File: config.mk
export PLATFORM = asap7
export DESIGN_NAME = axi4s_video_tpg
export DESIGN_NICKNAME = d
export VERILOG_FILES = /design/src/rtl/axi4s_video_tpg.sv
export SDC_FILE = /design/constraint.sdc
export NUM_CORES = 1
export LEC_CHECK = 0
export BUFFER_PORTS_ARGS = -buffer_cell BUFx2_ASAP7_75t_R
export CORE_MARGIN = 1.5
export CORE_UTILIZATION = 59
export CORNER = BC
export CTS_CLUSTER_DIAMETER = 40
export CTS_CLUSTER_SIZE = 8
export DETAILED_ROUTE_END_ITERATION = 10
export PLACE_DENSITY = 0.82
export SYNTH_ARGS = -nofsm -noshare
export SYNTH_HDL_FRONTEND = slang
export SYNTH_SLANG_ARGS = --single-unit
File: constraint.sdc
# times in ps, capacitances in fF
create_clock -name ACLK -period 480 [get_ports ACLK]
set_input_delay 96 -clock ACLK [delete_from_list [all_inputs] [get_ports ACLK]]
set_output_delay 96 -clock ACLK [all_outputs]
set_load 1 [all_outputs]
File: src/rtl/axi4s_video_tpg.sv
// AXI4-Stream video test-pattern generator.
// Emits width x height RGB888 frames with TUSER on the first pixel and TLAST
// at end of line, honours TREADY backpressure and idles for a programmable
// gap between frames. All stream outputs are registered.
module axi4s_video_tpg #(
  parameter int unsigned DW = 32
) (
  input  logic          ACLK,
  input  logic          ARESETn,
  input  logic          cfg_enable,
  input  logic [1:0]    cfg_pattern,
  input  logic [23:0]   cfg_color,
  input  logic [11:0]   cfg_width,
  input  logic [11:0]   cfg_height,
  input  logic [15:0]   cfg_gap,
  output logic [DW-1:0] TDATA,
  output logic [3:0]    TKEEP,
  output logic          TLAST,
  output logic          TUSER,
  output logic          TVALID,
  input  logic          TREADY,
  output logic [15:0]   frame_cnt,
  output logic          busy
);

  typedef enum logic [1:0] {S_IDLE, S_ACTIVE, S_GAP} state_t;

  state_t        r_state;
  logic          r_busy;
  logic [1:0]    r_pat;
  logic [23:0]   r_color;
  logic [11:0]   r_w;
  logic [11:0]   r_h;
  logic [15:0]   r_gap;
  logic [15:0]   r_gap_cnt;
  logic [11:0]   r_x;
  logic [11:0]   r_y;
  logic          r_valid;
  logic          r_last;
  logic          r_user;
  logic [DW-1:0] r_data;
  logic [15:0]   r_frame_cnt;

  logic          w_cfg_ok;
  logic          w_accept;
  logic          w_last_x;
  logic          w_frame_end;
  logic          w_start;
  logic [11:0]   w_nx;
  logic [11:0]   w_ny;

  function automatic logic [23:0] f_pixel(input logic [1:0]  pat,
                                          input logic [23:0] color,
                                          input logic [7:0]  x,
                                          input logic [7:0]  y);
    logic [23:0] p;
    case (pat)
      2'd0:    p = color;
      2'd1:    p = {3{x}};
      2'd2:    p = {3{y}};
      default: p = (x[4] ^ y[4]) ? '1 : '0;
    endcase
    return p;
  endfunction

  function automatic logic [DW-1:0] f_widen(input logic [23:0] p);
    logic [DW-1:0] v;
    v = '0;
    v[23:0] = p;
    return v;
  endfunction

  // Beat acceptance, next-coordinate and frame-start decisions.
  // Every path that begins a frame (from IDLE, back-to-back, or after the gap)
  // funnels through w_start so the latch/first-beat logic exists once.
  always_comb begin
    w_cfg_ok    = cfg_enable && (cfg_width != '0) && (cfg_height != '0);
    w_accept    = r_valid && TREADY;
    w_last_x    = (r_x == r_w - 12'd1);
    w_frame_end = (r_state == S_ACTIVE) && w_accept && w_last_x &&
                  (r_y == r_h - 12'd1);
    w_nx        = w_last_x ? '0 : r_x + 12'd1;
    w_ny        = w_last_x ? r_y + 12'd1 : r_y;
    w_start     = w_cfg_ok &&
                  ((r_state == S_IDLE) ||
                   (w_frame_end && (r_gap == '0)) ||
                   ((r_state == S_GAP) && (r_gap_cnt == 16'd1)));
  end

  // Frame state machine with registered stream outputs.
  always_ff @(posedge ACLK) begin
    if (!ARESETn) begin
      r_state     <= S_IDLE;
      r_busy      <= 1'b0;
      r_pat       <= '0;
      r_color     <= '0;
      r_w         <= '0;
      r_h         <= '0;
      r_gap       <= '0;
      r_gap_cnt   <= '0;
      r_x         <= '0;
      r_y         <= '0;
      r_valid     <= 1'b0;
      r_last      <= 1'b0;
      r_user      <= 1'b0;
      r_data      <= '0;
      r_frame_cnt <= '0;
    end else if (w_start) begin
      r_state <= S_ACTIVE;
      r_busy  <= 1'b1;
      r_pat   <= cfg_pattern;
      r_color <= cfg_color;
      r_w     <= cfg_width;
      r_h     <= cfg_height;
      r_gap   <= cfg_gap;
      r_x     <= '0;
      r_y     <= '0;
      r_valid <= 1'b1;
      r_user  <= 1'b1;
      r_last  <= (cfg_width == 12'd1);
      r_data  <= f_widen(f_pixel(cfg_pattern, cfg_color, 8'd0, 8'd0));
      if (w_frame_end)
        r_frame_cnt <= r_frame_cnt + 16'd1;
    end else begin
      case (r_state)
        S_IDLE: begin
          r_busy <= 1'b0;
        end
        S_ACTIVE: begin
          if (w_accept) begin
            if (w_frame_end) begin
              r_frame_cnt <= r_frame_cnt + 16'd1;
              r_valid     <= 1'b0;
              r_last      <= 1'b0;
              r_user      <= 1'b0;
              if (r_gap != '0) begin
                r_state   <= S_GAP;
                r_gap_cnt <= r_gap;
              end else begin
                r_state <= S_IDLE;
                r_busy  <= 1'b0;
              end
            end else begin
              r_x    <= w_nx;
              r_y    <= w_ny;
              r_user <= 1'b0;
              r_last <= (w_nx == r_w - 12'd1);
              r_data <= f_widen(f_pixel(r_pat, r_color, w_nx[7:0], w_ny[7:0]));
            end
          end
        end
        S_GAP: begin
          if (r_gap_cnt == 16'd1) begin
            r_state <= S_IDLE;
            r_busy  <= 1'b0;
          end else begin
            r_gap_cnt <= r_gap_cnt - 16'd1;
          end
        end
        default: begin
          r_state <= S_IDLE;
          r_busy  <= 1'b0;
        end
      endcase
    end
  end

  assign TDATA     = r_data;
  assign TKEEP     = 4'hF;
  assign TLAST     = r_last;
  assign TUSER     = r_user;
  assign TVALID    = r_valid;
  assign frame_cnt = r_frame_cnt;
  assign busy      = r_busy;

endmodule

==> results of run 1 <==
==> flip-flops by register name (all words and copies together), names as in the netlist <==
| name | flops |
|---|---|
| r_state | 2 |
| TDATA | 24 |
| r_w | 12 |
| r_pat | 2 |
| r_gap_cnt | 16 |
| r_x | 12 |
| r_h | 12 |
| r_gap | 16 |
| TVALID | 1 |
| r_color | 24 |
| r_y | 12 |
| TLAST | 1 |
| busy | 1 |
| frame_cnt | 16 |
| TUSER | 1 |
==> per-layer routing <==
layer / vias up / share of wire [%] / global-route usage [%]
M1: 3805 / - / -
M2: 5149 / 37 / 22.78
M3: 641 / 49 / 20.53
M4: 126 / 9.7 / 2.682
M5: 0 / 4.6 / 3.339
M6: 0 / 0 / 0
M7: - / 0 / 0
==> stage by stage <==
step | instances | worst slack (ps) | util (%) | total power (uW) | instance area (sq um)
finish | 1242 | 54.28 | 67.21 | 2114 | 145.5
global route | 1242 | 44.87 | 67.21 | 2166 | 145.5
CTS | 1242 | 60.54 | 67.21 | 2109 | 145.5
detailed placement | 1210 | 49.02 | 63.67 | 1571 | 137.9
global placement | 1210 | 53.59 | 63.67 | 1563 | 137.9
floorplan | 1059 | 108.0 | - | 1486 | 131.7
==> Yosys cell counts (all sizes together) (28+ instances only) <==
library cell	number
NOR2	50
OR3	51
OA211	95
AND4	28
DFFHQN	152
AND2	35
AND3	52
BUF	84
OA21	49
INV	88
NAND2	104
AOI21	30
AO21	50
XNOR2	43
==> layout make-up <==
cell class / instances / share of cell area, %
repair buffers: 127 / 6.583
flip-flops and latches: 152 / 30.46
well taps: 108 / 2.164
inverters: 88 / 2.645
tie cells: 12 / 0.3607
clock buffers: 20 / 3.216
multi-input cells: 723 / 52.52
clock inverters: 12 / 2.054
==> path summary, 6_finish.rpt <==
check / from / to / cells after the start
setup reg to reg: r_h[1]$_SDFFE_PN0P_ / r_gap[7]$_SDFFE_PN0P_ / 10
setup / recovery: r_h[1]$_SDFFE_PN0P_ / r_gap[7]$_SDFFE_PN0P_ / 10
hold reg to reg: r_color[22]$_SDFFE_PN0P_ / TDATA[22]$_SDFFE_PN0P_ / 2
hold / removal: r_color[22]$_SDFFE_PN0P_ / TDATA[22]$_SDFFE_PN0P_ / 2
==> worst max-delay path, cell delays in order, from the launching register on <==
cell      delay (ps)
DFFHQNx1          53
AND4x1            48
AND3x1            23
XNOR2x2           25
OR5x1             34
OR5x1             40
OR3x1             49
AO21x2            40
BUFx3             43
OR2x2             29
OA211x2           25
==> power by group through the flow <==
stage	Sequential, uW	Clock, uW	Combinational [uW]
6_report	721	548	845
5_1_grt	727	564	875
2_1_floorplan	712	0	774
3_5_place_dp	737	0	834
4_1_cts	722	548	839
3_3_place_gp	736	0	827
==> kinds of logic after synthesis <==
| kind of cell | after synthesis | synth area share, % |
|---|---|---|
| AND/OR/NAND/NOR | 388 | 27.36 |
| buffers and inverters | 172 | 7.921 |
| AO/OA/AOI/OAI | 280 | 24.15 |
| flip-flops | 152 | 33.77 |
| other | 2 | 0.06666 |
| XOR/XNOR | 55 | 6.721 |
==> metrics.md, run 1 <==
| Metric | Value |
|---|---|
| Status | `complete, no violations` |
| Async SR Flop Fraction | `0%` |
| DR vias | `9721` |
| Final period util | `88.69%` |
| #FFs+latches synth | `between 150 and 200` |
| Fill cells | `1118` |
| Commonest non-fill, non-tap cell in the layout | `DFFHQNx1` |
| Number of global-route vias before repair | `8862` |
| Hold slack | `46.65 ps` |
| Routed WL | `2756 microns` |
| Pins Over Slew Limit | `0` |
| Hold Vio Cnt, Final | `0` |
| Clk slew on worst S/H paths | `13 ps` |
| Clock Sinks | `152` |
| DR WL M4 | `about 270 microns` |
| ANT cells | `0` |
| Logic pwr share | `40.0%` |
| Internal | `1369 uW` |
| Worst slew margin | `38.93%` |
| Hold Path Class | `reg2reg` |
| Root buf cell | `BUFx4` |
| Yosys Warn Count | `1` |
| CP endpoint kind | `register` |
| Deepest clock path buffer count | `2` |
| RSZ-0062 raised after global routing | `no` |
| Core area | `216.5 sq um` |
| Pwr dens | `between 10000 and 15000 nW/um^2` |
| Critical path fanouts, max | `40` |
| Drt first pass iters | `4` |
| Worst Skew | `6.333 ps` |
| Dominant cell type by area after synthesis | `DFFHQNx1` |
| Top FF cell, synth | `DFFHQNx1` |
| Commonest cells after routing, fill and taps aside | `DFFHQNx1 (152), BUFx2 (113), NAND2x1 (104)` |
| Max Cap Violations | `0` |
| Worst-Margin Slew | `195.4 ps` |
| Wl on M2 | `1016 microns` |
| First-pass GRT wire length | `roughly 4300 microns` |
| Area grow syn2layout | `10.89%` |
| Post-synthesis cell type count | `40` |
| Switching power | `745.2 uW` |
| Fin crit period | `425.7 ps` |
| Worst vdd ir | `4512 uV` |
| DR iter-0 viols | `291` |
| Post-route antenna net violation count | `0` |
| Port Buffers | `113` |
| Type of the worst setup path | `reg2reg` |
| M3 Wirelength | `1343 microns` |
| CTS tree | `built` |
| Die W | `~18 microns` |
| Synthesized area | `131.2 sq um` |
| Maximum clock rate | `2349 MHz` |
| Sequential share of power | `between 30% and 40%` |
| Die Span Y | `around 18 microns` |
| Cts bufs inserted | `17` |
| Post-CTS Repair Setup Buffers | `0` |
| Starting Density | `60.61%` |
| IO Pins | `126` |
| Switching share of total power | `35.25%` |
| Critical path required time | `542 ps` |
| Mean Syn Cell Area | `0.1251 sq um` |
| Final setup fails | `0` |
| Worst Setup Start Kind | `register` |
| Share of layout cells above drive strength 1 | `37.13%` |
| Post-cts resize count | `0` |
| Reg area | `44.32 sq um` |
| CTS HTree Levels | `4` |
| Post-synthesis cell count | `roughly 1.0k` |
| Cts hold-fix bufs | `0` |
| Global Route Usage Sum | `approximately a tenth` |
| Leak | `0.09409 uW` |
| DPL Wire Length | `around 2000 microns` |
| Top cells by area, synth | `DFFHQNx1 (34%), OA211x2 (8.4%), NAND2x1 (6.9%), XNOR2x2 (5.3%), BUFx2 (3.8%)` |
| WP data arrival | `488 ps` |
| Area of the multi-input gates | `approximately 76 sq um` |
| Area of the die | `320.9 sq um` |
| Clk Latency, worst-skew pair | `between 60 and 70 ps` |
| Post-synthesis sequential area ratio | `33.77%` |
| Nets | `1191` |
| Largest net degree at the start of global routing | `61` |
| Reg-to-reg slack, setup | `around 54 ps` |
| GPL Wtd Cong | `0.5739` |
| WL/cell | `~2.2 microns` |
| Yosys top cell area share | `33.77%` |
| Post-route setup TNS | `0 ps` |
| DR vias/cell | `7.827` |
| Total gr overflow | `0` |
| Row Count | `54` |
| Clk network pwr share | `25.9%` |
| Drc violations | `0` |
No activity file was read; power rests on OpenSTA's default activity.
==> run 2: changes to the inputs <==
- CORE_UTILIZATION: 59 -> 60
- PLACE_DENSITY: 0.82 -> 0.83
- clock period: 480 -> 520 ps (I/O delays scaled with it)
==> metrics.md, run 2 (same netlist as run 1, synthesis figures left out) <==
| Metric | Value |
|---|---|
| Busiest grt layer | `M2` |
| Post-cts resize count | `0` |
| Drt first pass iters | `4` |
| Switching power | `658.3 uW` |
| Drc violations | `0` |
| Cts hold-fix bufs | `0` |
| WP data arrival | `between 500 and 600 ps` |
| Hold path depth | `2` |
| Post-Layout Cell Count | `1237` |
| Reg-to-reg endpoint | `r_h[6]$_SDFFE_PN0P_` |
| Clk Latency, worst-skew pair | `64 ps` |
| Internal | `1216 uW` |
| Die W | `17.79 microns` |
| Commonest non-fill, non-tap cell in the layout | `DFFHQNx1` |
| Total gr overflow | `0` |
| Routed WL | `about 2700 microns` |
| CP max-delay cell | `DFFHQNx1` |
| Worst slew margin | `38.34%` |
| Grt M3 use | `20.31%` |
| DR vias/cell | `7.910` |
| First-pass GRT wire length | `4311 microns` |
| Clk network pwr share | `22.7%` |
| Worst reg2reg path depth | `10` |
| Share of layout cells above drive strength 1 | `36.85%` |
| Logic pwr share | `between 40% and 50%` |
| Root buf cell | `BUFx4` |
| Routing usage on M2 | `between 20% and 30%` |
| DPL Wire Length | `1986 microns` |
| Post-Place Setup Slack | `76.57 ps` |
| Commonest cells after routing, fill and taps aside | `DFFHQNx1 (152), BUFx2 (113), NAND2x1 (104)` |
| Final setup fails | `0` |
| Post-route antenna net violation count | `0` |
| WHS Endpoint | `TDATA[22]$_SDFFE_PN0P_` |
| Die Span Y | `17.79 microns` |
| Leak | `0.09240 uW` |
| Post-CTS Repair Setup Buffers | `0` |
| Starting Density | `between 60% and 70%` |
| Critical path required time | `574 ps` |
| Sequential share of power | `between 30% and 40%` |
| Area of the die | `316.4 sq um` |
| Largest net degree at the start of global routing | `95` |
| Cell Chain, Critical Path | `AND4x1 > AND4x1 > NOR3x1 > OR4x1 > OR4x1 > OR3x1 > AO21x2 > BUFx6f > NAND2x1 > OA211x2` |
| Worst Skew | `4.762 ps` |
| WL/cell | `2.200 microns` |
| IO Pins | `126` |
| Fill cells | `1125` |
| Port Buffers | `approximately 110` |
| Reg-to-reg slack, setup | `68 ps` |
| Clock Sinks | `152` |
| Type of the worst setup path | `reg2reg` |
| Pwr dens | `13110 nW/um^2` |
| Global Route Usage Sum | `10.12%` |
| Post-route setup TNS | `0 ps` |
| DR iter-0 viols | `about 240` |
| ANT cells | `0` |
| Fin util | `66.54%` |
| Switching share of total power | `35.12%` |
| DR vias | `roughly 9.8k` |
| Hold slack | `46.17 ps` |
| Critical path fanouts, max | `90` |
| Hold Startpoint | `r_color[22]$_SDFFE_PN0P_` |
| CTS HTree Levels | `4` |
| CP endpoint kind | `register` |
| RSZ-0062 raised after global routing | `no` |
| Number of global-route vias before repair | `between 8k and 9k` |
| Worst Setup Start Kind | `register` |
| Nets | `between 1k and 1.5k` |
| Reg2Reg Launch Point | `r_w[1]$_SDFFE_PN0P_` |
| Worst vdd ir | `around 3600 uV` |
| Clk slew on worst S/H paths | `13 ps` |
| Final period util | `87.01%` |
| Peak per-stage delay on the critical path | `70 ps` |
| Maximum clock rate | `2210 MHz` |
| Setup ws final | `67.54 ps` |
| Max Cap Violations | `0` |
| CP startpoint | `r_w[1]$_SDFFE_PN0P_` |
| Pins Over Slew Limit | `0` |
| Worst-Margin Slew | `197.3 ps` |
| Hold Path Class | `reg2reg` |
| GPL Wtd Cong | `about 0.58` |
| DP Cell Count | `1206` |
| CTS tree | `built` |
| Area grow syn2layout | `8.988%` |
| M4 Track Usage GR | `3.057%` |
| Status | `complete, no violations` |
| Core area | `214.9 sq um` |
| Cts bufs inserted | `17` |
| Deepest clock path buffer count | `2` |
| Fin crit period | `roughly 450 ps` |
| Row Count | `54` |
| Hold Vio Cnt, Final | `0` |
[run 2: layout make-up]
type | instances | area [sq um] | share of cell area, %
tie | 12 | 0.5249 | 0.3670
sequential | 152 | 44.32 | 30.99
tap | 108 | 3.149 | 2.202
clock inverter | 10 | 1.458 | 1.019
inverter | 88 | 3.849 | 2.691
timing repair buffer | 123 | 9.229 | 6.453
multi-input combinational | 723 | 76.43 | 53.44
clock buffer | 21 | 4.068 | 2.844
[run 2: worst max-delay path by stage]
stage / end / slack, ps / depth (start not counted)
4_1_cts: TDATA[11]$_SDFFE_PN0P_ / 95 / 11
3_3_place_gp: TDATA[11]$_SDFFE_PN0P_ / 81 / 11
2_1_floorplan: frame_cnt[15]$_SDFFE_PN0P_ / 145 / 9
5_1_grt: r_h[11]$_SDFFE_PN0P_ / 71 / 10
3_5_place_dp: TDATA[11]$_SDFFE_PN0P_ / 77 / 11
6_report: r_h[6]$_SDFFE_PN0P_ / 68 / 10
[run 2: routing by layer]
| layer | up-vias | wire length, microns | share of wire (%) |
|---|---|---|---|
| M1 | 3796 | - | - |
| M2 | 5237 | 1006 | 37 |
| M3 | 638 | 1333 | 49 |
| M4 | 114 | 282 | 10 |
| M5 | 0 | 100 | 3.7 |
| M6 | 0 | 0 | 0 |
| M7 | - | 0 | 0 |
[run 2: through the flow]
step / cell area (sq um) / total power [uW]
final: 143.0 / 1874
after global routing: 143.0 / 1919
after floorplan: 131.7 / 1372
after CTS: 143.0 / 1867
after global placement: 137.5 / 1445
after detailed placement: 137.5 / 1450
[run 2: power groups by stage]
| stage | sequential, uW | clock [uW] | combinational, uW |
|---|---|---|---|
| 6_report | 670 | 426 | 778 |
| 5_1_grt | 676 | 438 | 805 |
| 4_1_cts | 670 | 426 | 771 |
| 3_5_place_dp | 683 | 0 | 767 |
| 3_3_place_gp | 683 | 0 | 762 |
| 2_1_floorplan | 657 | 0 | 714 |
[run 2: critical path: cells and delay by family (launching register included)]
family | cells | cell delay [ps]
and+or+nand+nor | 7 | 235
DFF | 1 | 70
AOI/OAI and AO/OA | 2 | 58
buffers and inverters | 1 | 25
==> run 3: changes to the inputs <==
- ABC_AREA: unset -> 1
==> metrics.md, run 3 <==
| Metric | Value |
|---|---|
| Post-route setup TNS | `0 ps` |
| Final setup fails | `0` |
| M3 Wirelength | `1540 microns` |
| DR vias | `10.86k` |
| Hold Vio Cnt, Final | `0` |
| Post-synthesis sequential area ratio | `29.49%` |
| Critical path required time | `571 ps` |
| Worst vdd ir | `3821 uV` |
| Worst-Margin Slew | `between 150 and 200 ps` |
| Maximum clock rate | `2239 MHz` |
| Total gr overflow | `0` |
| Fill cells | `1281` |
| Core area | `around 250 sq um` |
| Cts bufs inserted | `17` |
| Drc violations | `0` |
| Port Buffers | `113` |
| Die Span Y | `18.83 microns` |
| Peak per-stage delay on the critical path | `57 ps` |
| Area of the multi-input gates | `92.20 sq um` |
| Root buf cell | `BUFx4` |
| #FFs+latches synth | `~150` |
| Clk slew on worst S/H paths | `14 ps` |
| Cell Chain, Critical Path | `NAND2x2 > NOR2x2 > NAND2x2 > NOR2x2 > NAND2x2 > NAND2x1 > XOR2x2 > NAND3x2 > NOR2x2 > NAND2x2 > NOR2x2 > AOI21x1 > NOR2x2 > BUFx3 > AO21x1 > AOI21x1` |
| Post-route antenna net violation count | `0` |
| Post-cts resize count | `0` |
| WL/cell | `approximately 2.1 microns` |
| CP max-delay cell | `DFFHQNx1` |
| DP Cell Count | `1455` |
| Commonest cells after routing, fill and taps aside | `INVx1 (176), DFFHQNx1 (152), AOI21x1 (133)` |
| Pwr dens | `8413 nW/um^2` |
| WP buf/inv | `1` |
| Placed Area | `158.1 sq um` |
| DPL Wire Length | `2293 microns` |
| Critical path fanouts, max | `56` |
| Async SR Flop Fraction | `0%` |
| DR iter-0 viols | `168` |
| Post-synthesis cell type count | `36` |
| GPL Wtd Cong | `0.6124` |
| Worst path most repeated cell | `NOR2x2` |
| Pins Over Slew Limit | `0` |
| Routed WL | `3115 microns` |
| Family with the most delay on the worst path | `simple AND/OR/NAND/NOR gates` |
| Commonest cells post-synth | `INVx1 (177), DFFHQNx1 (152), AOI21x1 (133)` |
| Area grow syn2layout | `9.788%` |
| Fin crit period | `roughly 450 ps` |
| Cts hold-fix bufs | `0` |
| DR WL M4 | `296 microns` |
| WP data arrival | `498 ps` |
| Worst Skew | `7.499 ps` |
| First-pass GRT wire length | `5041 microns` |
| Final period util | `between 80% and 90%` |
| Dominant cell type by area after synthesis | `DFFHQNx1` |
| Clock Sinks | `152` |
| Reg area | `roughly 44 sq um` |
| Drt first pass iters | `4` |
| Worst slew margin | `between 40% and 50%` |
| Reg2Reg Launch Point | `r_w[0]$_SDFFE_PN0P_` |
| Number of global-route vias before repair | `between 10k and 15k` |
| Synthesized area | `150.3 sq um` |
| Area of the die | `between 300 and 400 sq um` |
| Clk Latency, worst-skew pair | `67 ps` |
| Share of layout cells above drive strength 1 | `around 28%` |
| Die W | `18.83 microns` |
| Deepest clock path buffer count | `2` |
| Finished Cell Area | `165.0 sq um` |
| Starting Density | `60.86%` |
| ANT cells | `0` |
| Mean Syn Cell Area | `roughly 0.12 sq um` |
| Hold slack | `approximately 38 ps` |
| Leak | `0.1021 uW` |
| CP startpoint | `r_w[0]$_SDFFE_PN0P_` |
| Wl on M2 | `1185 microns` |
| DR vias/cell | `7.302` |
| Global Route Usage Sum | `around a tenth` |
| Top cells by area, synth | `DFFHQNx1 (29%), AOI21x1 (10%), AO21x1 (6.5%), NAND2x1 (6.3%), NOR2x1 (6.0%)` |
| IO Pins | `about 130` |
| CTS tree | `built` |
| Largest net degree at the start of global routing | `61` |
| Max Cap Violations | `0` |
| Worst Setup Start Kind | `register` |
| Most common cell in the netlist | `INVx1` |
| Post-Layout Cell Count | `1487` |
| Hold Path Class | `reg2reg` |
| Type of the worst setup path | `reg2reg` |
| Nets | `1428` |
| Hold Startpoint | `r_h[9]$_SDFFE_PN0P_` |
| Commonest non-fill, non-tap cell in the layout | `INVx1` |
| Row Count | `58` |
| Yosys top cell area share | `29.49%` |
| Post-CTS Repair Setup Buffers | `0` |
| Status | `complete, no violations` |
| Top FF cell, synth | `DFFHQNx1` |
| RSZ-0062 raised after global routing | `no` |
| Post-synthesis cell count | `1276` |
| Yosys Warn Count | `1` |
| CTS HTree Levels | `4` |
| CP endpoint kind | `register` |
run 3: cell types whose count changed in the layout (fill, tap and decap cells not counted), sizes merged, moves of 19 or more:
cell	change
XNOR2	-36
AO21	+62
AND2	+44
OR4	-19
OAI21	+41
NAND3	+23
OR3	-50
AOI21	+103
AND4	-19
NOR2	+58
OA211	-93
XOR2	+38
INV	+89
run 3: metal layers:
metal	vias to the layer above	global-route usage (%)	part of all wire [%]
M1	4296	-	-
M4	86	2.815	9.5
M2	5888	24.25	38
M7	-	0	0
M5	0	2.653	3.0
M6	0	0	0
M3	588	21.67	49
run 3: kinds of logic after synthesis:
family / count (synthesis) / synth area share (%)
and+or+nand+nor: 419 / 27.30
DFF: 152 / 29.49
buffers and inverters: 255 / 9.100
other: 2 / 0.05821
xor gates and xnor gates: 57 / 6.083
AOI/OAI and AO/OA: 391 / 27.97
run 3: worst register-to-register path: cells and delay by family (launching register included):
family / cells / stage delay (ps)
AND/OR/NAND/NOR: 11 / 211
AO/OA/AOI/OAI: 3 / 91
flip-flops: 1 / 57
buffers and inverters: 1 / 49
XOR/XNOR: 1 / 26
run 3: final cells by class:
class	instances	area share, %
Tap cell	116	2.050
Multi-Input combinational cell	867	55.88
Inverter	178	4.736
Tie cell	12	0.3181
Clock inverter	15	2.112
Sequential cell	152	26.86
Clock buffer	17	2.041
Timing Repair Buffer	130	6.000
run 3: where the power goes:
group	internal (uW)	switching [uW]
registers	492	34.8
logic	174	239
clock network	213	235
total	879	509
run 3: through the flow:
step	worst slack (ps)	power, uW	utilization, %
2_1_floorplan	126.8	899.4	-
3_3_place_gp	82.67	946.4	64.05
3_5_place_dp	72.25	951.1	64.05
4_1_cts	78.68	1388	66.82
5_1_grt	55.83	1421	66.82
6_report	73.34	1388	66.82
run 3: worst paths after layout:
kind	cells past startpoint	end	slack [ps]
worst max-delay path	16	r_w[10]$_SDFFE_PN0P_	73
worst min-delay path	1	r_h[9]$_SDFFE_PN0P_	38
worst max register to register	16	r_w[10]$_SDFFE_PN0P_	73
worst min register to register	1	r_h[9]$_SDFFE_PN0P_	38
